===== src/rtl/simple_cpu_sequencer.sv =====
// Instruction sequencer for the register-file + 74181 ALU datapath.
// Takes one instruction per valid/ready handshake. It drives the operand,
// ALU and write-back controls, waits for the ALU ripple to settle, then
// captures the result and flags and writes the result back to the register file.
module simple_cpu_sequencer #(
    parameter int  DATA_WIDTH  = 16,
    parameter int  NUM_REGS    = 8,
    parameter int  ALU_WAIT    = 1,
    localparam int ADDR_WIDTH  = $clog2(NUM_REGS),
    localparam int INSTR_WIDTH = 9 + 3*ADDR_WIDTH + DATA_WIDTH
) (
    input  logic                   clk,
    input  logic                   reset,
    input  logic                   instr_valid,
    output logic                   instr_ready,
    input  logic [INSTR_WIDTH-1:0] instr,
    output logic                   reg_write_enable,
    output logic [ADDR_WIDTH-1:0]  reg_read_addr1,
    output logic [ADDR_WIDTH-1:0]  reg_read_addr2,
    output logic [ADDR_WIDTH-1:0]  reg_write_addr,
    output logic [DATA_WIDTH-1:0]  reg_write_data,
    output logic                   alu_cin,
    output logic                   alu_mode,
    output logic [3:0]             alu_sel,
    output logic [DATA_WIDTH-1:0]  alu_b_imm,
    output logic                   alu_b_use_imm,
    input  logic [DATA_WIDTH-1:0]  alu_result,
    input  logic                   alu_cout,
    output logic                   busy,
    output logic                   done,
    output logic                   carry_flag,
    output logic                   zero_flag
);

    localparam int CW = (ALU_WAIT > 1) ? $clog2(ALU_WAIT) : 1;

    localparam logic [1:0] K_RR  = 2'b00;
    localparam logic [1:0] K_RI  = 2'b01;
    localparam logic [1:0] K_LD  = 2'b10;

    typedef struct packed {
        logic [1:0]            kind;
        logic [3:0]            sel;
        logic                  mode;
        logic                  cin;
        logic                  use_c;
        logic [ADDR_WIDTH-1:0] rd;
        logic [ADDR_WIDTH-1:0] rs1;
        logic [ADDR_WIDTH-1:0] rs2;
        logic [DATA_WIDTH-1:0] imm;
    } instr_t;

    typedef enum logic [1:0] {IDLE, ISSUE, WRITE, RETIRE} state_t;

    state_t        state, state_n;
    instr_t        ins;
    logic [CW-1:0] wait_cnt;
    logic          accept;
    logic          last_wait;

    assign ins       = instr_t'(instr);
    assign accept    = (state == IDLE) && instr_valid;
    assign last_wait = (wait_cnt == CW'(ALU_WAIT - 1));

    // State register.
    always_ff @(posedge clk) begin
        if (reset) state <= IDLE;
        else       state <= state_n;
    end

    // Next-state decode: ALU kinds issue, LOAD goes straight to write-back, NOP retires.
    always_comb begin
        state_n = state;
        case (state)
            IDLE: begin
                if (instr_valid) begin
                    case (ins.kind)
                        K_RR, K_RI: state_n = ISSUE;
                        K_LD:       state_n = WRITE;
                        default:    state_n = RETIRE;
                    endcase
                end
            end
            ISSUE:   if (last_wait) state_n = WRITE;
            WRITE:   state_n = RETIRE;
            RETIRE:  state_n = IDLE;
            default: state_n = IDLE;
        endcase
    end

    // Registered outputs: status from the next state, controls latched at accept,
    // and the result and flags captured on the final ISSUE edge.
    always_ff @(posedge clk) begin
        if (reset) begin
            instr_ready      <= 1'b1;
            busy             <= 1'b0;
            done             <= 1'b0;
            reg_write_enable <= 1'b0;
            reg_read_addr1   <= '0;
            reg_read_addr2   <= '0;
            reg_write_addr   <= '0;
            reg_write_data   <= '0;
            alu_cin          <= 1'b0;
            alu_mode         <= 1'b0;
            alu_sel          <= '0;
            alu_b_imm        <= '0;
            alu_b_use_imm    <= 1'b0;
            carry_flag       <= 1'b0;
            zero_flag        <= 1'b0;
            wait_cnt         <= '0;
        end else begin
            instr_ready      <= (state_n == IDLE);
            busy             <= (state_n != IDLE);
            reg_write_enable <= (state_n == WRITE);
            done             <= (state_n == RETIRE);
            wait_cnt         <= (state == ISSUE) ? wait_cnt + CW'(1) : '0;

            if (accept) begin
                reg_write_addr <= ins.rd;
                if (ins.kind == K_RR || ins.kind == K_RI) begin
                    reg_read_addr1 <= ins.rs1;
                    reg_read_addr2 <= ins.rs2;
                    alu_sel        <= ins.sel;
                    alu_mode       <= ins.mode;
                    // Chained adds feed the previous raw carry-out straight back in.
                    alu_cin        <= ins.use_c ? carry_flag : ins.cin;
                    alu_b_use_imm  <= (ins.kind == K_RI);
                    alu_b_imm      <= (ins.kind == K_RI) ? ins.imm : '0;
                end
                if (ins.kind == K_LD) reg_write_data <= ins.imm;
            end

            if (state == ISSUE && last_wait) begin
                reg_write_data <= alu_result;
                carry_flag     <= alu_cout;
                zero_flag      <= (alu_result == '0);
            end
        end
    end

endmodule


===== config.mk =====
export PLATFORM = ihp-sg13g2
export DESIGN_NAME = simple_cpu_sequencer
export DESIGN_NICKNAME = d
export VERILOG_FILES = /design/src/rtl/simple_cpu_sequencer.sv
export SDC_FILE = /design/constraint.sdc
export NUM_CORES = 1
export LEC_CHECK = 0
export BUFFER_PORTS_ARGS = -buffer_cell sg13g2_buf_2
export CORE_MARGIN = 24
export CORE_UTILIZATION = 37
export DETAILED_ROUTE_END_ITERATION = 10
export GPL_ROUTABILITY_DRIVEN = 1
export SLEW_MARGIN = 20
export SYNTH_ARGS = -nofsm -noshare
export SYNTH_HDL_FRONTEND = slang
export SYNTH_SLANG_ARGS = --single-unit

===== constraint.sdc =====
create_clock -name clk -period 2.1 [get_ports clk]
set_input_delay 0.105 -clock clk [delete_from_list [all_inputs] [get_ports clk]]
set_output_delay 0.105 -clock clk [all_outputs]
set_load 0.03 [all_outputs]

After elaboration in Yosys (flattened, before gate mapping) --
Cells that the tools add are included.
Storage, ports and cells: output and inout port bits 54, logic and storage cells 50, bits of input ports 54, register bits 57
Operators by class: equality and inequality tests 7, muxes and demuxes 9, reduce and logical (&&, ||, !) cells 14, add/sub/neg operators 1, bitwise operators 2
Operator list (count):
- $mux 16 | 4
- $logic_not 16->1 | 1
- $eq 2x2->1 const B | 5
- $pmux 2 s4 | 1
- $logic_not 2->1 | 3
- $reduce_bool 2->1 | 3
- $eq 2x1->1 const B | 2
- $mux 2 | 2
- $pmux 2 s2 | 1
- $reduce_and 2->1 | 2
- $reduce_or 2->1 | 2
- $logic_and 1x1->1 | 2
- $not 1->1 | 2
- $add 1x1->1 const B | 1
- $logic_or 1x1->1 | 1
- $mux 1 | 1

Depth between registers and ports, before layout --
Gate-level depths: netlist of run 1.
depth after elaboration 6, gate-level depth with buffers 6

Least setup slack after synthesis of run 1 --
Ideal clock, no wire load.
path type register to register, start point register state[1], end point register reg_write_data[10], arrival time 0.814 ns, setup time 0.138 ns, path buffers 2, stages on the path, launching flop included 7, slack 1.148 ns, cells stage by stage dfrbpq_1 -> nand2b_2 -> buf_8 -> nor2_2 -> buf_8 -> nor2_1 -> a221oi_1
Between the ends: word-level cells in the longest chain between the ends 4, elaborated cells between the ends (all ways) 8
RTL lines:
- start: declaration | RTL line 55 | state_t state, state_n;
- start signal: assignment | RTL line 68 | else state <= state_n;
- $eq 2x1->1 / $logic_not 2->1 (equally long branches) | RTL line 133, 62
- $logic_and 1x1->1, on equally long branches | RTL line 133, 62
- $reduce_bool 2->1 (no line)
- $reduce_and 2->1 (no line)
- end signal: assignment | RTL line 130 | if (ins.kind == K_LD) reg_write_data <= ins.imm;
- end signal: assignment | RTL line 134 | reg_write_data <= alu_result;
- end: declaration | RTL line 21 | output logic [DATA_WIDTH-1:0] reg_write_data,
Parallel ways exist; a longest one is shown, timed or not. A chain may end at the register's enable or synchronous reset.

Final worst setup path of run 1 --
start point register state[0], end point register reg_write_addr[0]
Between the ends: word-level cells in the longest chain between the ends 2
RTL lines:
- $logic_not 2->1 | RTL line 62 | assign accept = (state == IDLE) && instr_valid;
- $logic_and 1x1->1 | RTL line 62
- end signal: assignment | RTL line 119 | reg_write_addr <= ins.rd;
- end: declaration | RTL line 20 | output logic [ADDR_WIDTH-1:0] reg_write_addr,
No other way between the ends.

==> results of run 1 <==
flip-flops by register name (all words and copies together) (netlist names), 2 cells and up:
| register | cells |
|---|---|
| alu_b_imm | 16 |
| alu_sel | 4 |
| reg_read_addr1 | 3 |
| reg_read_addr2 | 3 |
| reg_write_addr | 3 |
| reg_write_data | 16 |
| state | 2 |
metrics by stage:
step | cells | instance area (µm²) | setup slack (ns) | util
2_1_floorplan | 357 | 5390 | 1.15 | -
3_3_place_gp | 469 | 6320 | 0.778 | 0.482
3_5_place_dp | 469 | 6320 | 0.724 | 0.482
4_1_cts | 530 | 7350 | 0.694 | 0.560
5_1_grt | 533 | 7400 | 0.586 | 0.564
6_report | 533 | 7400 | 0.655 | 0.564
cell families (layout without fill, tap and decap cells):
| family | Yosys count | in the layout | share of synthesized area |
|---|---|---|---|
| AND/OR/NAND/NOR | 125 | 125 | 0.209 |
| AO/OA/AOI/OAI | 71 | 71 | 0.150 |
| flip-flops | 57 | 57 | 0.560 |
| buffers and inverters | 46 | 222 | 0.0760 |
| other | 1 | 57 | 0.00146 |
| multiplexers | 1 | 1 | 0.00364 |
what timing repair did:
action | in CTS | in global routing
hold buffers | 37 | 3
resized for setup | 0 | 0
hold endpoints to repair | 33 | 2
where the power goes:
group          switching, mW  internal [mW]
registers             0.0289           1.57
logic                  0.230          0.166
clock network          0.329          0.583
total                  0.588           2.31
final cells by class:
| type | instances | area (µm²) |
|---|---|---|
| Fill cell | 725 | 5720 |
| Sequential cell | 57 | 2790 |
| Timing Repair Buffer | 177 | 1840 |
| Multi-Input combinational cell | 197 | 1810 |
| Tie cell | 57 | 414 |
| Clock buffer | 17 | 392 |
| Inverter | 21 | 114 |
| Clock inverter | 7 | 38.1 |
path summary, 6_finish.rpt:
path | startpoint | endpoint | slack [ns]
max | state[0]$_SDFF_PP0_ | reg_write_addr[0]$_SDFFE_PP0P_ | 0.65
min | instr[11] | alu_b_imm[11]$_SDFFE_PP0P_ | 0.007
max reg2reg | state[0]$_SDFF_PP0_ | reg_write_addr[0]$_SDFFE_PP0P_ | 0.65
min reg2reg | alu_b_imm[9]$_SDFFE_PP0P_ | alu_b_imm[9]$_SDFFE_PP0P_ | 0.29
cell usage after synthesis (all sizes together):
cell | instances | area (µm²)
a21o | 1 | 12.7
a21oi | 53 | 492
a221oi | 16 | 232
a22oi | 1 | 10.8
and2 | 2 | 18.1
buf | 25 | 265
dfrbpq | 57 | 2790
inv | 21 | 114
mux2 | 1 | 18.1
nand2 | 47 | 341
nand2b | 3 | 32.7
nand3 | 19 | 172
nand3b | 1 | 12.7
nand4 | 3 | 32.7
nor2 | 23 | 174
nor2b | 2 | 18.1
nor3 | 18 | 171
nor4 | 4 | 43.5
or2 | 3 | 27.2
tiehi | 1 | 7.26
worst max-delay path, stage by stage, from the launching register on:
cell	delay (ns)
sg13g2_dfrbpq_1	0.23
sg13g2_nor2_2	0.15
sg13g2_nand3_1	0.10
sg13g2_dlygate4sd3_1	0.40
sg13g2_a21oi_1	0.07
sg13g2_dlygate4sd3_1	0.38
routing by layer:
metal,part of all wire,GRT usage
Metal3,0.45,0.113
Metal2,0.52,0.169
Metal5,0.00037,0
Metal4,0.024,0.00119
==> metrics.log, run 1 <==
[metrics] Routability Congestion: 0.577
[metrics] Static Leak: 404 nW
[metrics] HPWL after detailed placement: 10600 µm
[metrics] data arrival time of the critical path: 1.66 ns
[metrics] post-layout net count: 582
[metrics] number of vias in the routed layout: 2701
[metrics] CP required: 2.31 ns
[metrics] Starting Density: 0.380
[metrics] number of global-route vias before repair: 2862
[metrics] root buffer selected by CTS: sg13g2_buf_4
[metrics] min cycle time layout: 1.45 ns
[metrics] number of instances on the worst hold path: 3
[metrics] Max Cap Violations: 0
[metrics] overflow left after global routing: 0
[metrics] Port Buffer Count: 107
[metrics] Final Max Tran Viols: 0
[metrics] DRT iter0 DRCs: 159
[metrics] sum of negative setup slack: 0 ns
[metrics] maximum buffer depth of the clock tree: 2
[metrics] unrepaired setup endpoints after global routing: false
[metrics] number of placed I/O pins: 108
[metrics] commonest non-fill, non-tap cells in the layout: sg13g2_buf_2, sg13g2_dfrbpq_1, sg13g2_tiehi, sg13g2_a21oi_1, sg13g2_nand2_1
[metrics] CTS tree: done
[metrics] sink count of the clock tree: 57
[metrics] total power: 2.90 mW
[metrics] Tcrit/Tclk final: 0.688
[metrics] hold crit path type: in -> reg
[metrics] transition time at the pin with the least slew margin: 0.363 ns
[metrics] diode insertion count for antenna repair: 0
[metrics] Metal3 wirelength from detailed routing: 6060 µm
[metrics] Core Region: 13100 µm²
[metrics] Worst R2R Path Depth: 5
[metrics] Horiz. Die Dim: 164 µm
[metrics] tightest slew margin relative to the limit: 0.855
[metrics] Total Routing Usage GR: 0.0693
[metrics] # Post-CTS Setup Buffers: 0
[metrics] floorplan die height: 164 µm
[metrics] number of remaining DRC errors: 0
[metrics] global-route wire length before repair: 20000 µm
[metrics] commonest non-fill, non-tap cell in the layout: sg13g2_buf_2
[metrics] routed wire length: 13300 µm
[metrics] critical path class: reg -> reg
[metrics] endpoints failing setup: 0
[metrics] Cell variety after synth: 27
[metrics] worst skew pair latency: 0.33 ns
[metrics] number of search-and-repair iterations in the first detailed-routing pass: 6
[metrics] sequential share of the synthesized area: 0.560
[metrics] WHS: 0.00726 ns
[metrics] synthesized instance count: 301
[metrics] clock slew at reported path FFs: 0.03 ns
[metrics] average detailed-routed wire length per instance: 25.0 µm
[metrics] failing checks: fanout limit
[metrics] routed length on Metal2: 6950 µm
[metrics] Cell Rows: 30
[metrics] Worst VDD drop: 6780 µV
[metrics] number of warnings issued by yosys: 1
[metrics] H-tree level count: 4
[metrics] Max Clock Skew: 0.00217 ns
[metrics] length of routed Metal4 wiring: 324 µm
[metrics] P per Cell Area: 392 nW/µm²
[metrics] netlist area before placement: 4990 µm²
[metrics] die area: 26900 µm²
[metrics] average vias per placed instance: 5.07
[metrics] Crit. End Element: flip-flop
[metrics] synthesized area per cell: 16.6 µm²
[metrics] number of antenna violations at the first check in global routing: 0
[metrics] number of max-fanout violations in the final report: 1
[metrics] layout-stage area growth over the synthesis result: 48.4%
[metrics] maximum number of pins on one net before global-route repair: 17
[metrics] residual antenna-violating net count after detailed routing: 0
[metrics] Tap Cells: 0
[metrics] result of the run: finished with violations
[metrics] number of hold violations in the final report: 0
[metrics] flop and latch count out of synthesis: 57
[metrics] maximum frequency from static timing analysis: 692 MHz
[metrics] critical path peak fanout: 7
[metrics] share of final-layout standard cells stronger than drive strength 1: 0.244
[metrics] total CTS buffers: 17
[metrics] startpoint type of the worst setup path: flip-flop
(Power assumes the default switching activity.)
==> run 2: changes to the inputs <==
- ABC_AREA: not set -> 1
- clock period: 2.1 -> 1.17 ns (I/O delays scaled with it)
==> run 2 against run 1 <==
Net effect: critical path depth up 2; fmax up 36%; clock skew up 0.0042 ns; highest routed layer is now Metal4; utilization up 1.2 points; synthesized cell count up 7.6%; the run still ends with fanout limit unresolved; register-to-register slack worse by 0.55 ns; total power up 100%; hold slack better by 0.010 ns; routed wire length down 5.1%.
==> metrics.log, run 2 <==
[metrics] worst setup slack after layout: 0.109 ns
[metrics] residual antenna-violating net count after detailed routing: 0
[metrics] synthesized instance count: 324
[metrics] critical path class: reg -> reg
[metrics] Final Core Density: 0.576
[metrics] Tcrit/Tclk final: 0.907
[metrics] worst skew pair latency: 0.33 ns
[metrics] CP required: 1.38 ns
[metrics] sink count of the clock tree: 57
[metrics] number of antenna violations at the first check in global routing: 0
[metrics] Core Region: 13200 µm²
[metrics] average vias per placed instance: 4.75
[metrics] synthesized area per cell: 15.4 µm²
[metrics] share of final-layout standard cells stronger than drive strength 1: 0.258
[metrics] Static Leak: 398 nW
[metrics] ranking of synthesized cells by instance count: sg13g2_dfrbpq_1, sg13g2_nor2_1, sg13g2_nor2b_1, sg13g2_inv_1, sg13g2_nand3_1
[metrics] clock slew at reported path FFs: 0.03 ns
[metrics] Port Buffer Count: 107
[metrics] Worst VDD drop: 7690 µV
[metrics] number of warnings issued by yosys: 1
[metrics] number of hold violations in the final report: 0
[metrics] routing usage on Metal3: 0.0939
[metrics] total CTS buffers: 17
[metrics] startpoint type of the worst setup path: flip-flop
[metrics] tightest slew margin relative to the limit: 0.924
[metrics] floorplan die height: 164 µm
[metrics] Crit. End Element: flip-flop
[metrics] CTS tree: done
[metrics] maximum frequency from static timing analysis: 942 MHz
[metrics] DP Cell Count: 504
[metrics] GRT Metal4 Usage: 0
[metrics] Max Clock Skew: 0.00638 ns
[metrics] Hold EP: zero_flag$_SDFFE_PP0P_
[metrics] flop and latch count out of synthesis: 57
[metrics] Tap Cells: 0
[metrics] global-route wire length before repair: 18600 µm
[metrics] endpoints failing setup: 0
[metrics] root buffer selected by CTS: sg13g2_buf_4
[metrics] P per Cell Area: 771 nW/µm²
[metrics] Worst R2R Path Depth: 7
[metrics] Routability Congestion: 0.512
[metrics] HPWL after detailed placement: 10000 µm
[metrics] result of the run: finished with violations
[metrics] worst setup path startpoint: state[1]$_SDFF_PP0_
[metrics] WHS: 0.0172 ns
[metrics] worst-case register-to-register setup slack: 0.11 ns
[metrics] maximum buffer depth of the clock tree: 2
[metrics] number of global-route vias before repair: 2821
[metrics] Area contributors post-synth: sg13g2_dfrbpq_1, sg13g2_nor2_1, sg13g2_nor2b_1
[metrics] average detailed-routed wire length per instance: 22.4 µm
[metrics] critical path peak fanout: 7
[metrics] Starting Density: 0.379
[metrics] Metal2 capacity usage during global routing: 0.174
[metrics] Final Max Tran Viols: 0
[metrics] data arrival time of the critical path: 1.27 ns
[metrics] routed wire length: 12700 µm
[metrics] netlist area before placement: 5000 µm²
[metrics] number of vias in the routed layout: 2691
[metrics] min cycle time layout: 1.06 ns
[metrics] R2R Path End: alu_b_imm[6]$_SDFFE_PP0P_
[metrics] commonest non-fill, non-tap cell in the layout: sg13g2_buf_2
[metrics] layout-stage area growth over the synthesis result: 51.9%
[metrics] most repeated cell in the gate-level netlist after synthesis: sg13g2_dfrbpq_1
[metrics] number of placed I/O pins: 108
[metrics] Cell variety after synth: 21
[metrics] Cell Rows: 30
[metrics] hold crit path type: in -> reg
[metrics] post-layout net count: 615
[metrics] diode insertion count for antenna repair: 0
[metrics] Primary FF master, synth: sg13g2_dfrbpq_1
[metrics] area share of the largest cell type after synthesis: 0.559
[metrics] die area: 27000 µm²
[metrics] commonest non-fill, non-tap cells in the layout: sg13g2_buf_2, sg13g2_dfrbpq_1, sg13g2_tiehi, sg13g2_nor2_1, sg13g2_inv_1
[metrics] Yosys top cell by area: sg13g2_dfrbpq_1
[metrics] number of instances on the worst hold path: 6
[metrics] DRT iter0 DRCs: 132
[metrics] failing checks: fanout limit
[metrics] maximum number of pins on one net before global-route repair: 17
[metrics] min-delay src: alu_result[9]
[metrics] number of max-fanout violations in the final report: 1
[metrics] Horiz. Die Dim: 164 µm
[metrics] sequential share of the synthesized area: 0.559
[metrics] H-tree level count: 4
[metrics] Total Routing Usage GR: 0.0646
[metrics] number of search-and-repair iterations in the first detailed-routing pass: 4
[metrics] fill cell instance count of the final layout: 749
[metrics] Max Cap Violations: 0
[metrics] overflow left after global routing: 0
[metrics] number of remaining DRC errors: 0
[metrics] registers with the highest flip-flop counts: alu_b_imm (16), reg_write_data (16), alu_sel (4)
[metrics] busiest layer in global routing: Metal2
[metrics] Setup WS pre-CTS: 0.0433 ns
[metrics] origin of the critical flop-to-flop path: state[1]$_SDFF_PP0_
[metrics] sum of negative setup slack: 0 ns
[metrics] transition time at the pin with the least slew margin: 0.190 ns
[metrics] count of non-filler cells in the finished layout: 566
-- run 2: layer usage --
metal / routed length, µm / up-vias
Metal1: - / 1504
Metal2: 7500 / 1157
Metal3: 5020 / 30
Metal4: 141 / 0
Metal5: 0 / -
-- run 2: stage by stage --
stage / power (mW) / area [µm²]
after global placement: 4.15 / 6560
after floorplan: 3.73 / 5400
after CTS: 5.88 / 7520
after global routing: 6.12 / 7590
after detailed placement: 4.17 / 6560
final: 5.85 / 7590
-- run 2: worst max-delay path by stage --
stage	endpoint	cells after the start
floorplan	reg_write_data[10]$_SDFFE_PP0P_	8
global placement	reg_read_addr1[1]$_SDFFE_PP0P_	7
detailed placement	alu_b_imm[11]$_SDFFE_PP0P_	6
CTS	reg_read_addr2[0]$_SDFFE_PP0P_	7
global route	alu_b_imm[6]$_SDFFE_PP0P_	7
finish	alu_b_imm[6]$_SDFFE_PP0P_	7
-- run 2: final cells by class --
class	instances	area [µm²]	area share
repair buffers	180	1900	0.250
multi-input cells	214	1870	0.246
clock buffers	17	392	0.0516
inverters	34	187	0.0246
flip-flops and latches	57	2790	0.368
clock inverters	7	38.1	0.00502
tie cells	57	414	0.0545
-- run 2: timing repair --
action / in CTS / in global routing
setup endpoints to repair: 0 / 34
hold endpoints to repair: 34 / 0
hold buffers: 32 / 0
resized for setup: 0 / 2
setup buffers: 0 / 6
-- run 2: cell families (layout without fill, tap and decap cells) --
group / after synthesis / in the layout / share of synthesized area
multiplexers: 1 / 1 / 0.00363
buffers and inverters: 52 / 238 / 0.0661
flip-flops: 57 / 57 / 0.559
other: 1 / 57 / 0.00145
AND/OR/NAND/NOR: 163 / 163 / 0.273
AO/OA/AOI/OAI: 50 / 50 / 0.0965
-- run 2: where the power goes --
part | internal [mW] | total, mW | switching [mW]
logic | 0.558 | 1.21 | 0.648
clock network | 1.05 | 1.64 | 0.591
registers | 2.94 | 3.01 | 0.0708
total | 4.54 | 5.85 | 1.31
-- run 2: critical path: stages, from the launching register on --
cell and delay (ns):
sg13g2_dfrbpq_1 0.22, sg13g2_nor2_2 0.09, sg13g2_nand3b_1 0.14, sg13g2_buf_4 0.12, sg13g2_buf_1 0.08, sg13g2_buf_1 0.13
sg13g2_a22oi_1 0.11, sg13g2_nor2_1 0.05
==> run 3: changes to the inputs <==
- ABC_AREA: 1 -> not set
==> run 3 against run 2 <==
Net effect: the flow still finishes with violations (fanout limit); final area up 0.24%; worst setup slack worse by 0.034 ns; flip-flop and latch count unchanged; routed wire length up 8.1%; final cell count down 2.8%; fmax down 3.1%; combinational power down 38%; sequential share of layout area down 0.064 points; die area down 0.13%; first-iteration DRC count up 17%; highest routed layer unchanged.
==> metrics.log, run 3 (synthesis gave the netlist of run 1 again) <==
[metrics] Routability Congestion: 0.574
[metrics] number of search-and-repair iterations in the first detailed-routing pass: 4
[metrics] min-delay src: alu_result[1]
[metrics] critical path class: in -> reg
[metrics] commonest non-fill, non-tap cell in the layout: sg13g2_buf_2
[metrics] min cycle time layout: 1.10 ns
[metrics] number of antenna violations at the first check in global routing: 0
[metrics] maximum buffer depth of the clock tree: 2
[metrics] Max Clock Skew: 0.00325 ns
[metrics] result of the run: finished with violations
[metrics] average vias per placed instance: 5.09
[metrics] root buffer selected by CTS: sg13g2_buf_4
[metrics] commonest non-fill, non-tap cells in the layout: sg13g2_buf_2, sg13g2_tiehi, sg13g2_dfrbpq_1, sg13g2_a21oi_1, sg13g2_nand2_1
[metrics] HPWL after detailed placement: 10700 µm
[metrics] P per Cell Area: 692 nW/µm²
[metrics] Core Region: 13100 µm²
[metrics] hold crit path type: in -> reg
[metrics] post-layout net count: 599
[metrics] number of vias in the routed layout: 2799
[metrics] routing usage on Metal3: 0.111
[metrics] total CTS buffers: 17
[metrics] failing checks: fanout limit
[metrics] origin of the critical flop-to-flop path: state[0]$_SDFF_PP0_
[metrics] floorplan die height: 164 µm
[metrics] Final Max Tran Viols: 0
[metrics] maximum frequency from static timing analysis: 913 MHz
[metrics] GRT Metal4 Usage: 0.00459
[metrics] startpoint type of the worst setup path: primary input
[metrics] transition time at the pin with the least slew margin: 0.205 ns
[metrics] Crit. End Element: flip-flop
[metrics] storage element area: 2790 µm²
[metrics] number of max-fanout violations in the final report: 1
[metrics] fill cell instance count of the final layout: 735
[metrics] diode insertion count for antenna repair: 0
[metrics] Worst VDD drop: 8240 µV
[metrics] sink count of the clock tree: 57
[metrics] R2R Path End: reg_write_data[9]$_SDFFE_PP0P_
[metrics] worst setup slack after layout: 0.0749 ns
[metrics] routed wire length: 13700 µm
[metrics] number of global-route vias before repair: 3018
[metrics] CTS tree: done
[metrics] Tcrit/Tclk final: 0.936
[metrics] endpoints failing setup: 0
[metrics] Static Leak: 392 nW
[metrics] area taken by multi-input logic gates: 1810 µm²
[metrics] Hold EP: reg_write_data[1]$_SDFFE_PP0P_
[metrics] share of final-layout standard cells stronger than drive strength 1: 0.256
[metrics] registers with the highest flip-flop counts: alu_b_imm (16), reg_write_data (16), alu_sel (4)
[metrics] unrepaired setup endpoints after global routing: false
[metrics] busiest layer in global routing: Metal2
[metrics] worst skew pair latency: 0.33 ns
[metrics] critical path peak fanout: 2
[metrics] Metal2 capacity usage during global routing: 0.175
[metrics] Tap Cells: 0
[metrics] number of placed I/O pins: 108
[metrics] number of instances on the worst hold path: 5
[metrics] H-tree level count: 4
[metrics] overflow left after global routing: 0
[metrics] tightest slew margin relative to the limit: 0.918
[metrics] Max Cap Violations: 0
[metrics] number of hold violations in the final report: 0
[metrics] Total Routing Usage GR: 0.0707
[metrics] number of remaining DRC errors: 0
[metrics] sum of negative setup slack: 0 ns
[metrics] layout-stage area growth over the synthesis result: 52.5%
[metrics] clock slew at reported path FFs: 0.03 ns
[metrics] average detailed-routed wire length per instance: 24.9 µm
[metrics] worst-case register-to-register setup slack: 0.10 ns
[metrics] Worst R2R Path Depth: 5
[metrics] Horiz. Die Dim: 164 µm
[metrics] residual antenna-violating net count after detailed routing: 0
[metrics] die area: 26900 µm²
[metrics] CP required: 1.38 ns
[metrics] data arrival time of the critical path: 1.30 ns
[metrics] Cell Rows: 30
[metrics] Setup WS pre-CTS: 0.0517 ns
[metrics] global-route wire length before repair: 20700 µm
[metrics] Starting Density: 0.380
[metrics] maximum number of pins on one net before global-route repair: 17
[metrics] WHS: 0.0142 ns
[metrics] DRT iter0 DRCs: 155
[metrics] Port Buffer Count: 107
[run 3: cell count changes in the layout (fill, tap and decap cells not counted), sizes merged, moves of 15 or more]
cell | before | now
a221oi | 0 | 16
nor3 | 2 | 18
nand2 | 25 | 47
o21ai | 16 | 0
a21oi | 18 | 53
nor2 | 55 | 23
a22oi | 16 | 1
nor2b | 39 | 2
[run 3: through the flow]
step | power [mW] | util | instances | area [µm²]
after floorplan | 3.27 | - | 357 | 5390
after global placement | 3.53 | 0.491 | 479 | 6440
after detailed placement | 3.54 | 0.491 | 479 | 6440
after CTS | 5.28 | 0.576 | 545 | 7550
after global routing | 5.47 | 0.580 | 550 | 7610
final | 5.26 | 0.580 | 550 | 7610
[run 3: report_power, final]
group,total [mW],switching [mW],internal [mW]
combinational,0.752,0.426,0.325
sequential,2.86,0.0494,2.81
clock,1.65,0.601,1.05
total,5.26,1.08,4.18
[run 3: metal layers]
metal	wire (µm)	part of all wire
Metal2	7250	0.53
Metal3	6000	0.44
Metal4	445	0.032
Metal5	0	0
[run 3: layout make-up]
| cell class | count | share of cell area |
|---|---|---|
| clock buffer | 17 | 0.0515 |
| clock inverter | 7 | 0.00501 |
| sequential | 57 | 0.367 |
| timing repair buffer | 194 | 0.269 |
| multi-input combinational | 197 | 0.238 |
| tie | 57 | 0.0544 |
| inverter | 21 | 0.0150 |
[run 3: what timing repair did]
| item | 4_1_cts | 5_1_grt |
|---|---|---|
| setup endpoints to repair | 0 | 20 |
| hold endpoints to repair | 55 | 0 |
| resized for setup | 0 | 1 |
| setup buffers | 0 | 5 |
| hold buffers | 42 | 0 |
[run 3: worst max path at each step]
stage / start / end / slack, ns / cells after the start
finish: alu_result[9] / zero_flag$_SDFFE_PP0P_ / 0.07 / 6
global route: state[0]$_SDFF_PP0_ / reg_write_data[3]$_SDFFE_PP0P_ / 0.005 / 5
CTS: state[0]$_SDFF_PP0_ / alu_b_imm[2]$_SDFFE_PP0P_ / 0.03 / 5
detailed placement: state[0]$_SDFF_PP0_ / alu_b_imm[2]$_SDFFE_PP0P_ / 0.05 / 5
global placement: state[0]$_SDFF_PP0_ / alu_b_imm[3]$_SDFFE_PP0P_ / 0.1 / 5
floorplan: state[1]$_SDFF_PP0_ / reg_write_data[10]$_SDFFE_PP0P_ / 0.22 / 6
[run 3: critical path, cell delays in order]
cell and delay (ns):
sg13g2_dlygate4sd3_1 0.36, sg13g2_buf_2 0.08, sg13g2_nor4_1 0.16, sg13g2_dlygate4sd3_1 0.43, sg13g2_nand4_1 0.14, sg13g2_a21oi_1 0.09
